## src/rtl/writeback_unit.sv

```systemverilog
// Register-file writer stage: retires ALU results in one cycle, waits for load data,
// then byte-selects and extends it. Optional load timeout under `WB_LD_TIMEOUT_EN`.
module writeback_unit #(
  parameter int DATA_W      = 64,
  parameter int TIMEOUT_CYC = 16
) (
  input  logic              i_clk,
  input  logic              i_rst,
  input  logic              i_valid,
  output logic              o_ready,
  input  logic [4:0]        i_rd_addr,
  input  logic [DATA_W-1:0] i_alu_result,
  input  logic              i_regWrite,
  input  logic              i_memToReg,
  input  logic [2:0]        i_funct3,
  input  logic [2:0]        i_byte_off,
  input  logic              i_mem_rvalid,
  input  logic [DATA_W-1:0] i_mem_rdata,
  output logic [4:0]        o_rd_addr,
  output logic [DATA_W-1:0] o_rd_data,
  output logic              o_regWrite,
  output logic              o_busy,
  output logic              o_timeout,
  output logic [0:0]        o_dbg_state
);

  // Handshake: an instruction transfers on a rising edge where i_valid && o_ready;
  // o_ready is high only in IDLE and never depends on i_valid.

  localparam logic [0:0] S_IDLE     = 1'b0;
  localparam logic [0:0] S_WAIT_MEM = 1'b1;

  if (DATA_W != 64 || TIMEOUT_CYC < 1) begin : g_param_check
    $error("writeback_unit: DATA_W must be 64 and TIMEOUT_CYC at least 1");
  end

  logic [0:0]        state;
  logic [4:0]        ld_rd;
  logic              ld_we;
  logic [2:0]        ld_f3;
  logic [2:0]        ld_off;
  logic [DATA_W-1:0] shifted;
  logic [DATA_W-1:0] ld_data;

  assign o_ready     = (state == S_IDLE);
  assign o_busy      = (state == S_WAIT_MEM);
  assign o_dbg_state = state;

  // Misaligned loads simply see zeros shifted into the upper bytes.
  always_comb begin
    shifted = i_mem_rdata >> {ld_off, 3'b000};
    case (ld_f3)
      3'b000:  ld_data = {{56{shifted[7]}},  shifted[7:0]};
      3'b001:  ld_data = {{48{shifted[15]}}, shifted[15:0]};
      3'b010:  ld_data = {{32{shifted[31]}}, shifted[31:0]};
      3'b100:  ld_data = {56'd0, shifted[7:0]};
      3'b101:  ld_data = {48'd0, shifted[15:0]};
      3'b110:  ld_data = {32'd0, shifted[31:0]};
      default: ld_data = shifted;
    endcase
  end

`ifdef WB_LD_TIMEOUT_EN
  localparam int CNT_W = $clog2(TIMEOUT_CYC + 1);
  logic [CNT_W-1:0] wait_cnt;
`endif

  always_ff @(posedge i_clk or posedge i_rst) begin
    if (i_rst) begin
      state      <= S_IDLE;
      ld_rd      <= '0;
      ld_we      <= 1'b0;
      ld_f3      <= '0;
      ld_off     <= '0;
      o_rd_addr  <= '0;
      o_rd_data  <= '0;
      o_regWrite <= 1'b0;
`ifdef WB_LD_TIMEOUT_EN
      wait_cnt   <= '0;
      o_timeout  <= 1'b0;
`endif
    end else begin
      o_regWrite <= 1'b0;
`ifdef WB_LD_TIMEOUT_EN
      o_timeout  <= 1'b0;
`endif
      case (state)
        S_IDLE: begin
          if (i_valid) begin
            if (i_memToReg) begin
              ld_rd  <= i_rd_addr;
              ld_we  <= i_regWrite;
              ld_f3  <= i_funct3;
              ld_off <= i_byte_off;
              state  <= S_WAIT_MEM;
`ifdef WB_LD_TIMEOUT_EN
              wait_cnt <= '0;
`endif
            end else if (i_regWrite && (i_rd_addr != 5'd0)) begin
              o_rd_addr  <= i_rd_addr;
              o_rd_data  <= i_alu_result;
              o_regWrite <= 1'b1;
            end
          end
        end
        S_WAIT_MEM: begin
          if (i_mem_rvalid) begin
            state <= S_IDLE;
            if (ld_we && (ld_rd != 5'd0)) begin
              o_rd_addr  <= ld_rd;
              o_rd_data  <= ld_data;
              o_regWrite <= 1'b1;
            end
`ifdef WB_LD_TIMEOUT_EN
          end else if (wait_cnt == CNT_W'(TIMEOUT_CYC - 1)) begin
            state     <= S_IDLE;
            o_timeout <= 1'b1;
          end else begin
            wait_cnt <= wait_cnt + 1'b1;
`endif
          end
        end
        default: state <= S_IDLE;
      endcase
    end
  end

`ifndef WB_LD_TIMEOUT_EN
  assign o_timeout = 1'b0;
`endif

endmodule

```

## config.mk

```make
export PLATFORM = ihp-sg13g2
export DESIGN_NAME = writeback_unit
export DESIGN_NICKNAME = d
export VERILOG_FILES = /design/src/rtl/writeback_unit.sv
export SDC_FILE = /design/constraint.sdc
export NUM_CORES = 1
export LEC_CHECK = 0
export BUFFER_PORTS_ARGS = -buffer_cell sg13g2_buf_2
export CAP_MARGIN = 15
export CELL_PAD_IN_SITES_DETAIL_PLACEMENT = 0
export CELL_PAD_IN_SITES_GLOBAL_PLACEMENT = 1
export CORE_UTILIZATION = 43
export CTS_CLUSTER_SIZE = 5
export DETAILED_ROUTE_END_ITERATION = 10
export MAX_ROUTING_LAYER = Metal4
export PLACE_DENSITY = 0.85
export SYNTH_ARGS = -nofsm -noshare
export SYNTH_HDL_FRONTEND = slang
export SYNTH_SLANG_ARGS = --single-unit
```

## constraint.sdc

```tcl
create_clock -name i_clk -period 3.02 [get_ports i_clk]
set_input_delay 0.151 -clock i_clk [delete_from_list [all_inputs] [get_ports i_clk]]
set_output_delay 0.151 -clock i_clk [all_outputs]
set_load 0.02 [all_outputs]
```

==> summary.md, run 1 <==
| Metric | Value |
|---|---|
| Status | finished, violations left |
| Failing checks | fanout limit |
| TritonCTS clock tree | built |
| Setup CP Type | flip-flop to flip-flop |
| Post-CTS Resized | 0 |
| Total wire length | approximately 29 mm |
| Drt wl/cell | ~34 µm |
| Power per cell area | between 300 and 400 mW/mm² |
| #FFs+latches synth | 83 |
| Tcrit/Tclk final | between 60% and 70% |
| PnR worst setup slack | 0.952 ns |
| Vias/cell | around 6.4 |
| CORE AREA | 0.0223 mm² |
| HP Class | primary input to flip-flop |
| Tap Cells | 0 |
| RSZ-0062 raised after global routing | no |
| Layout cell share with drive strength beyond 1 | 28.0% |
| Clk slew on worst S/H paths | 0.03 ns |
| Worst slew pin tran | between 0.5 and 0.6 ns |
| First-pass GRT wire length | 43.1 mm |
| Final core utilization | 57.0% |
| TritonCTS Buffers | 17 |
| Full die area | around 0.035 mm² |
| Largest net degree at the start of global routing | 17 |
| Drt first pass iters | 5 |
| CP required | 3.19 ns |
| Dpl ws | 0.970 ns |
| Row count | 39 |
| Antenna Violating Nets Remaining | 0 |
| Final count of hold timing violations | 0 |
| Synthesized cell area | between 0.009 and 0.01 mm² |
| Port Buffers | approximately 220 |
| Die Wd | between 150 and 200 µm |
| Worst-Skew Late Latency | approximately 0.30 ns |
| CP dominant cell by count | buf_1 |
| Multiplexer share of the synthesized area | 20.4% |
| Max frequency | roughly 480 MHz |
| Crit path DAT | about 2.2 ns |
| Distinct cell type count after synthesis | 31 |
| Register area share after synthesis | approximately two fifths |
| XOR/XNOR share of the synthesized area | 0% |
| Leak | a little under 700 nW |
| Max IR drop VDD | roughly 4.5 mV |
| Synth Warn # | 1 |
| Setup_tns | 0 ns |
| Complex-gate fraction of the synthesized area | 18.2% |
| Final Critical Period | 2.07 ns |
| Largest family of logic cells by synthesized area | multiplexers |
| CTS Buffer Depth | 2 |
| Overall global routing resource usage | between 15 and 20% |
| Vias in the first global route | just under 6000 |
| Vias | between 5000 and 6000 |
| Hold-fix buffer count after cts | 0 |
| Antenna cell count | 0 |
| Max-cap viol count | 0 |
| GPL Wtd Cong | approximately 0.75 |
| Area Overhead vs Synth | 28.1% |
| Worst path max stage delay | between 0.4 and 0.5 ns |
| Ports | 219 |
| Global route overflow | 0 |
| DP HPWL | roughly 25 mm |
| Clk sinks | just over 80 |
| CTS Root Cell | buf_8 |
| Critical Path Fanout Max | 8 |
| Die height | 187 µm |
| H-tree levels | 4 |
| Simple-Gate Fraction of Synth Area | between 10% and 20% |
| Crit-path slowest cell | a221oi_1 |
| Post-route DRC | 0 |
| Syn_area_per_cell | 16.9 µm² |
| Startpoint class of the critical path | flip-flop |
| Initial antenna violation count | 0 |
| Slew HR | between 70% and 80% |
| Crit path capture type | flip-flop |
| Iter 0 DRT Violations | between 300 and 400 |
| Count of final setup violators | 0 |
| Max-fanout violation count | 1 |
| Setup Buffers After CTS | 0 |
| Initial core utilization | around 44% |
| Clock Skews | approximately 0.0034 ns |
| Crit-path cells | buf_1, mux2_2, mux4_1, a221oi_1, buf_1, buf_1, a22oi_1 |
| Syn_nets | approximately 730 |
| Layout net count | 991 |
| Pins over their slew limit | 0 |
| Mapped Cells | between 500 and 600 |
==> synth_stat cells, drive strengths merged <==
cell type	n	area share, %
tielo	1	0.073
nand2b	7	0.64
inv	13	0.81
a21oi	23	2.1
mux2	80	15
or2	1	0.092
and4	1	0.15
nor3	3	0.35
dfrbpq	83	41
and3	7	0.90
and2	9	0.82
o21ai	78	7.1
a22oi	45	4.9
nand3	4	0.37
a221oi	18	2.6
nor2b	27	2.5
buf	56	5.8
nand3b	2	0.26
nor2	6	0.44
a21o	11	1.4
nand2	96	7.0
mux4	15	5.8
nor4	1	0.11
==> flip-flops by register name, indices dropped and copies added (netlist names) <==
name / count
ld_f3: 3
ld_we: 1
o_rd_addr: 5
o_busy: 1
ld_off: 3
ld_rd: 5
o_regWrite: 1
o_rd_data: 64
==> logic make-up after synthesis <==
family                 Yosys count
AO/OA/AOI/OAI                  175
buffers and inverters           69
flip-flops                      83
AND/OR/NAND/NOR                164
other                            1
multiplexers                    95
==> worst paths after layout <==
kind	start	endpoint	slack, ns	depth (start not counted)
max in group asynchronous	i_rst	o_rd_data[20]	2.13	4
min in group asynchronous	i_rst	o_rd_data[2]	0.26	2
min	i_mem_rvalid	o_busy	0.03	2
max	ld_off[1]	o_rd_data[59]	0.95	7
min reg2reg	o_rd_addr[0]	o_rd_addr[0]	0.28	2
max reg2reg	ld_off[1]	o_rd_data[59]	0.95	7
==> cell type report <==
cell class / instances / area [µm²]
clock buffer: 17 / 749
inverter: 13 / 79.8
sequential: 83 / 4070
fill: 1224 / 9590
tie: 1 / 7.26
clock inverter: 13 / 70.8
timing repair buffer: 296 / 2540
multi-input combinational: 434 / 5190
==> metal layers <==
layer | GRT usage [%] | up-vias | wire length [µm]
Metal3 | 18.7 | 173 | 13900
Metal2 | 26.5 | 2571 | 14400
Metal4 | 0.244 | 0 | 1110
Metal5 | - | - | 0
Metal1 | - | 2741 | -
==> cell usage in the layout, fill, tap and decap left out, types with 2 or more instances in the layout <==
cell type / count
o21ai_1: 78
a221oi_1: 18
nand2b_1: 7
nor3_1: 2
mux4_1: 15
nand2_1: 96
a22oi_1: 45
buf_1: 79
inv_1: 23
a21oi_1: 23
buf_2: 217
inv_2: 2
and3_1: 7
dfrbpq_1: 83
and2_1: 9
nor2b_1: 26
mux2_1: 79
nand3_1: 4
buf_16: 16
nand3b_1: 2
a21o_1: 11
nor2_1: 6
==> critical path: cells and delay by family (launching register included) <==
| kind | cells | cell delay [ns] |
|---|---|---|
| flip-flops | 1 | 0.26 |
| AO/OA/AOI/OAI | 2 | 0.56 |
| multiplexers | 2 | 0.49 |
| buffers and inverters | 3 | 0.63 |
==> through the flow <==
| stage | cell area [µm²] | hold slack [ns] | instances | total power (W) |
|---|---|---|---|---|
| 2_1_floorplan | 9910 | 0.225 | 587 | 0.00313 |
| 3_3_place_gp | 11900 | 0.272 | 827 | 0.00366 |
| 3_5_place_dp | 11900 | 0.276 | 827 | 0.00370 |
| 4_1_cts | 12700 | 0.0242 | 857 | 0.00489 |
| 5_1_grt | 12700 | 0.0176 | 857 | 0.00508 |
| 6_report | 12700 | 0.0324 | 857 | 0.00488 |
==> power by group <==
part | internal (W) | total, W | switching, W
clock network | 0.000805 | 0.00119 | 0.000383
registers | 0.00202 | 0.00218 | 0.000155
logic | 0.000683 | 0.00151 | 0.000829
Note: power is estimated with default switching activity, not from simulation.
==> inputs of run 2 (changes only) <==
--- a/config.mk
+++ b/config.mk
@@ -5,15 +5,16 @@
 export SDC_FILE = /design/constraint.sdc
 export NUM_CORES = 1
 export LEC_CHECK = 0
+export ABC_AREA = 1
 export BUFFER_PORTS_ARGS = -buffer_cell sg13g2_buf_2
 export CAP_MARGIN = 15
 export CELL_PAD_IN_SITES_DETAIL_PLACEMENT = 0
 export CELL_PAD_IN_SITES_GLOBAL_PLACEMENT = 1
-export CORE_UTILIZATION = 43
+export CORE_UTILIZATION = 35
 export CTS_CLUSTER_SIZE = 5
 export DETAILED_ROUTE_END_ITERATION = 10
 export MAX_ROUTING_LAYER = Metal4
-export PLACE_DENSITY = 0.85
+export PLACE_DENSITY = 0.75
 export SYNTH_ARGS = -nofsm -noshare
 export SYNTH_HDL_FRONTEND = slang
 export SYNTH_SLANG_ARGS = --single-unit
==> constraint.sdc (replaced) <==
create_clock -name i_clk -period 1.69 [get_ports i_clk]
set_input_delay 0.0845 -clock i_clk [delete_from_list [all_inputs] [get_ports i_clk]]
set_output_delay 0.0845 -clock i_clk [all_outputs]
set_load 0.02 [all_outputs]
==> run 2 against run 1 <==
The run still ends with fanout limit unresolved. Synthesized area grew 12%. Synthesized cell count increased by 57%. Clock-buffer cell count unchanged. Clock skew grew 0.0075 ns. Non-clock buffer count grew 87. Cell count increased by 47%. Die area rose by 30%. Cell area grew 16%. Setup slack got worse by 0.80 ns. Worst hold slack got worse by 0.0099 ns. Critical path depth up 3.
==> summary.md, run 2 <==
| Metric | Value |
|---|---|
| Status | finished, violations left |
| Failing checks | fanout limit |
| Mapped Cells | 923 |
| Final core utilization | between 40% and 50% |
| Initial core utilization | a little over a third |
| Leak | between 1000 and 1500 nW |
| Synthesized cell area | around 0.011 mm² |
| Register area share after synthesis | a little under two fifths |
| Worst slew pin tran | between 0.3 and 0.4 ns |
| Max reg flops | 64 |
| Distinct cell type count after synthesis | 26 |
| TritonCTS clock tree | built |
| Biggest regs | o_rd_data (64), ld_rd (5), o_rd_addr (5) |
| Setup_tns | 0 ns |
| Max IR drop VDD | about 15 mV |
| Crit-path cells | buf_2, buf_1, buf_1, nor2_1, a21oi_1, nand2_1, and2_1, a21oi_1, o21ai_1, a22oi_1 |
| Global route overflow | 0 |
| Critical Path Fanout Max | 8 |
| Largest reg by FF count | o_rd_data |
| Ports | ~220 |
| Top-count cell post-synth | nand2_1 |
| Area Overhead vs Synth | 32.6% |
| Overall global routing resource usage | between 10% and 20% |
| First-pass GRT wire length | just over 50 mm |
| Clk sinks | a little over 80 |
| Count of final setup violators | 0 |
| Crit-path slowest cell | dfrbpq_2 |
| Worst-Skew Late Latency | 0.30 ns |
| Drt first pass iters | 4 |
| Largest net degree at the start of global routing | 17 |
| Multi-input gate area | between 0.005 and 0.006 mm² |
| Vias/cell | between 5 and 6 |
| Worst path max stage delay | between 0.2 and 0.3 ns |
| Max-cap viol count | 0 |
| Slew HR | about 86% |
| Synth top cells by count | nand2_1, o21ai_1, a21oi_1, dfrbpq_1, inv_1 |
| Vias in the first global route | 7287 |
| Antenna cell count | 0 |
| Max frequency | ~650 MHz |
| Synth top area cells | dfrbpq_1, nand2_1, o21ai_1 |
| Total wire length | about 35 mm |
| Tap Cells | 0 |
| Antenna Violating Nets Remaining | 0 |
| TritonCTS Buffers | 17 |
| Die height | ~210 µm |
| Layout net count | 1392 |
| Storage cell area | between 0.004 and 0.005 mm² |
| Most frequent cells in the layout | nand2_1, buf_2, buf_1 |
| Filler cells | between 2000 and 2500 |
| Placed cells | 1203 |
| Final Critical Period | between 1.5 and 2 ns |
| Tcrit/Tclk final | between 90% and 100% |
| Syn_nets | roughly 1100 |
| Syn_area_per_cell | approximately 12 µm² |
| Yosys top cell by area | dfrbpq_1 |
| Final count of hold timing violations | 0 |
| Power per cell area | a little over 600 mW/mm² |
| Port Buffers | approximately 220 |
| CORE AREA | around 0.031 mm² |
| Iter 0 DRT Violations | around 430 |
| Commonest non-fill, non-tap cell in the layout | nand2_1 |
| RSZ-0062 raised after global routing | no |
| Startpoint class of the critical path | flip-flop |
| HP Class | primary input to flip-flop |
| GPL Wtd Cong | around 0.67 |
| Crit path DAT | between 1.5 and 2 ns |
| Clk slew on worst S/H paths | approximately 0.03 ns |
| Crit path capture type | flip-flop |
| Vias | around 7200 |
| Ys flop type | dfrbpq_1 |
| Setup CP Type | flip-flop to flip-flop |
| DP HPWL | 29.7 mm |
| H-tree levels | 4 |
| Pins over their slew limit | 0 |
| Drt wl/cell | ~28 µm |
| Row count | 46 |
| Full die area | around 0.045 mm² |
| CP required | between 1.5 and 2 ns |
| Layout cell share with drive strength beyond 1 | between 20% and 30% |
| Max-fanout violation count | 1 |
| Post-synth top area share | 36.7% |
| Post-route DRC | 0 |
| CTS Buffer Depth | 2 |
| #FFs+latches synth | slightly above 80 |
| Synth Warn # | 1 |
| Clock Skews | 0.0109 ns |
| Cell Count, Final, Fillers Out | 1258 |
| Initial antenna violation count | 0 |
| Die Wd | about 210 µm |
| CTS Root Cell | buf_8 |
-- run 2: timing repair --
item | in CTS | in global routing
setup endpoints to repair | 0 | 8
setup buffers | 0 | 1
resized for setup | 0 | 3
hold endpoints to repair | 17 | 7
hold buffers | 17 | 7
-- run 2: stage by stage --
step	area (µm²)	setup slack (ns)	total power (W)	hold WS, ns
CTS	14600	0.0548	0.00913	0.00498
finish	14700	0.153	0.00908	0.0225
global placement	13500	0.0948	0.00693	0.231
global route	14700	0.00540	0.00956	0.000945
detailed placement	13500	0.0702	0.00694	0.234
floorplan	11100	0.540	0.00567	0.158
-- run 2: power breakdown --
part	total (W)	internal, W	switching [W]
clock network	0.00213	0.00144	0.000689
logic	0.00304	0.00119	0.00185
registers	0.00391	0.00364	0.000267
total	0.00908	0.00627	0.00281
-- run 2: kinds of logic after synthesis --
group,synth area share [%]
buffers and inverters,11.0
muxes,1.47
other,0.0655
DFF,36.7
and+or+nand+nor,32.9
AOI/OAI and AO/OA,17.9
-- run 2: critical path: cells and delay by family, from the launching register on --
family | cells | cell delay, ns
AO/OA/AOI/OAI | 4 | 0.49
buffers and inverters | 3 | 0.43
flip-flops | 1 | 0.25
AND/OR/NAND/NOR | 3 | 0.22
-- run 2: layer usage --
| layer | track usage [%] | wire (µm) | up-vias |
|---|---|---|---|
| Metal5 | - | 0 | - |
| Metal4 | 0.214 | 1120 | 0 |
| Metal3 | 16.0 | 15500 | 165 |
| Metal2 | 25.6 | 18500 | 3333 |
| Metal1 | - | - | 3746 |
-- run 2: path summary, 6_finish.rpt --
| kind | startpoint | endpoint | slack [ns] | cells after the start |
|---|---|---|---|---|
| worst max-delay path | ld_off[0] | o_rd_data[2] | 0.15 | 10 |
| worst min-delay path | i_alu_result[31] | o_rd_data[31] | 0.02 | 3 |
| worst max register to register | ld_off[0] | o_rd_data[2] | 0.15 | 10 |
| worst min register to register | o_rd_data[31] | o_rd_data[31] | 0.29 | 2 |
| max in group asynchronous | i_rst | ld_rd[1] | 1.05 | 4 |
| min in group asynchronous | i_rst | o_regWrite | 0.06 | 2 |
-- run 2: layout make-up --
| class | instances | area share (%) |
|---|---|---|
| multi-input combinational | 677 | 39.4 |
| sequential | 83 | 27.7 |
| timing repair buffer | 383 | 24.0 |
| clock buffer | 17 | 5.10 |
| inverter | 84 | 3.26 |
| clock inverter | 13 | 0.481 |
| tie | 1 | 0.0494 |
==> inputs of run 3 (changes only) <==
--- a/config.mk
+++ b/config.mk
@@ -10,6 +10,7 @@
 export CAP_MARGIN = 15
 export CELL_PAD_IN_SITES_DETAIL_PLACEMENT = 0
 export CELL_PAD_IN_SITES_GLOBAL_PLACEMENT = 1
+export CORE_ASPECT_RATIO = 1.5
 export CORE_UTILIZATION = 35
 export CTS_CLUSTER_SIZE = 5
 export DETAILED_ROUTE_END_ITERATION = 10
==> run 3 against run 2 <==
Via count up 0.70%. Sequential share of layout area up 0.22 points. Cell count down 0.48%. Clock power about the same. Power up 0.49%. The run still ends with fanout limit unresolved. Register-to-register slack about the same. Setup slack worse by 0.0020 ns. Clock skew down 0.0013 ns. Sequential cell count unchanged. Sequential power about the same. Combinational power about the same.
==> summary.md, run 3 (synthesized netlist as in run 2, its figures left out) <==
| Metric | Value |
|---|---|
| Largest net degree at the start of global routing | 17 |
| Port Buffers | roughly 220 |
| Leak | around 1100 nW |
| Final core utilization | 46.7% |
| Worst slew pin tran | around 0.30 ns |
| Antenna cell count | 0 |
| Max frequency | approximately 650 MHz |
| GPL Wtd Cong | between 0.7 and 0.8 |
| CTS Buffer Depth | 2 |
| Full die area | about 0.046 mm² |
| Drt wl/cell | 28.8 µm |
| First-pass GRT wire length | roughly 53 mm |
| TritonCTS Buffers | 17 |
| Worst-Skew Late Latency | around 0.3 ns |
| Clock Skews | between 0.009 and 0.01 ns |
| Multi-input gate area | roughly 0.0058 mm² |
| Tap Cells | 0 |
| Slew HR | roughly nine tenths |
| Max-fanout violation count | 1 |
| Vias/cell | about 6 |
| CP required | around 1.9 ns |
| RR Endpoint | o_rd_data[11] |
| Critical path endpoint | o_rd_data[11] |
| Commonest non-fill, non-tap cell in the layout | nand2_1 |
| Cell Count, Final, Fillers Out | 1252 |
| Setup_tns | 0 ns |
| Drt first pass iters | 5 |
| Largest reg by FF count | o_rd_data |
| Global route overflow | 0 |
| Biggest regs | o_rd_data (64), ld_rd (5), o_rd_addr (5) |
| Storage cell area | slightly above 0.004 mm² |
| Crit path DAT | approximately 1.7 ns |
| Initial core utilization | 35.5% |
| Vias in the first global route | just over 7000 |
| Area Overhead vs Synth | 31.5% |
| Failing checks | fanout limit |
| Initial antenna violation count | 0 |
| Reg2reg setup slack | about 0.15 ns |
| Startpoint class of the critical path | flip-flop |
| Count of final setup violators | 0 |
| Antenna Violating Nets Remaining | 0 |
| Filler cells | around 2000 |
| Most frequent cells in the layout | nand2_1, buf_2, buf_1 |
| Total wire length | about 36 mm |
| Placed cells | between 1000 and 1500 |
| Final Critical Period | ~1.5 ns |
| Layout net count | roughly 1400 |
| Clk slew on worst S/H paths | 0.03 ns |
| Critical Path Fanout Max | 8 |
| Max-cap viol count | 0 |
| Setup CP Type | flip-flop to flip-flop |
| R2R Path Start | ld_off[0] |
| Row count | between 50 and 60 |
| Pins over their slew limit | 0 |
| Vias | 7295 |
| DP HPWL | roughly 30 mm |
| CTS Root Cell | buf_8 |
| Layout cell share with drive strength beyond 1 | around 22% |
| Post-route DRC | 0 |
| CP startpoint | ld_off[0] |
| Die Wd | about 180 µm |
| Overall global routing resource usage | 14.5% |
| Clk sinks | 83 |
| TritonCTS clock tree | built |
| H-tree levels | 4 |
| Status | finished, violations left |
| R2R cell count | 12 |
| Tcrit/Tclk final | 91.0% |
| Power per cell area | 626 mW/mm² |
| Crit path capture type | flip-flop |
| CORE AREA | approximately 0.031 mm² |
| Max IR drop VDD | between 6 and 7 mV |
| Final count of hold timing violations | 0 |
| Die height | around 250 µm |
| Ports | around 220 |
| HP Class | primary input to flip-flop |
| Max reg flops | between 60 and 70 |
| Setup Buffers After CTS | 0 |
| RSZ-0062 raised after global routing | no |
| Iter 0 DRT Violations | between 400 and 500 |
==> run 3: changes by cell type in the layout (fill, tap and decap cells not counted) <==
cell           change
buf_8              -4
buf_4              +4
buf_1             -11
buf_2             +11
dlygate4sd3_1      -6
==> run 3: what timing repair did <==
action / CTS / global route
hold buffers: 18 / 0
resized for setup: 0 / 2
hold endpoints to repair: 18 / 0
endpoints found under the setup margin: 0 / 4
==> run 3: final cells by class <==
class	instances	share of cell area, %
multi-input cells	677	39.7
repair buffers	377	23.4
clock inverters	13	0.485
flip-flops and latches	83	27.9
inverters	84	3.28
clock buffers	17	5.14
tie cells	1	0.0498
==> run 3: through the flow <==
step           power [W]  setup WS [ns]  cell area [µm²]  hold WS, ns
2_1_floorplan    0.00567          0.540            11100        0.158
3_3_place_gp     0.00696         0.0892            13500        0.236
3_5_place_dp     0.00699         0.0689            13500        0.237
4_1_cts          0.00920         0.0636            14600      0.00582
5_1_grt          0.00962         0.0254            14600     0.000863
6_report         0.00913          0.151            14600       0.0302
==> run 3: worst max-delay path, cell delays in order (launching register included) <==
cell      delay (ns)
dfrbpq_2        0.22
buf_8           0.10
buf_2           0.09
buf_2           0.11
buf_2           0.11
buf_2           0.12
o21ai_1         0.15
nand2_1         0.08
nand2_1         0.07
o21ai_1         0.07
o21ai_1         0.16
nand3_1         0.10
nand2_1         0.05
==> run 3: how the worst min path moves through the flow <==
stage	from	end	slack [ns]	cells past startpoint
floorplan	i_mem_rvalid	o_busy	0.16	1
CTS	i_alu_result[4]	o_rd_data[4]	0.006	3
global route	i_alu_result[3]	o_rd_data[3]	0.0009	3
finish	i_alu_result[4]	o_rd_data[4]	0.03	3
global placement	i_mem_rvalid	o_busy	0.24	2
detailed placement	i_mem_rvalid	o_busy	0.24	2
==> run 3: per-layer routing <==
layer | routed length [µm] | GRT usage (%) | vias up
Metal1 | - | - | 3725
Metal4 | 2500 | 1.17 | 0
Metal2 | 19900 | 29.1 | 3301
Metal3 | 13700 | 13.6 | 269
Metal5 | 0 | - | -
==> run 3: report_power, final <==
| group | switching (W) | internal, W |
|---|---|---|
| registers | 0.000258 | 0.00364 |
| logic | 0.00189 | 0.00118 |
| clock network | 0.000717 | 0.00144 |
| total | 0.00286 | 0.00626 |
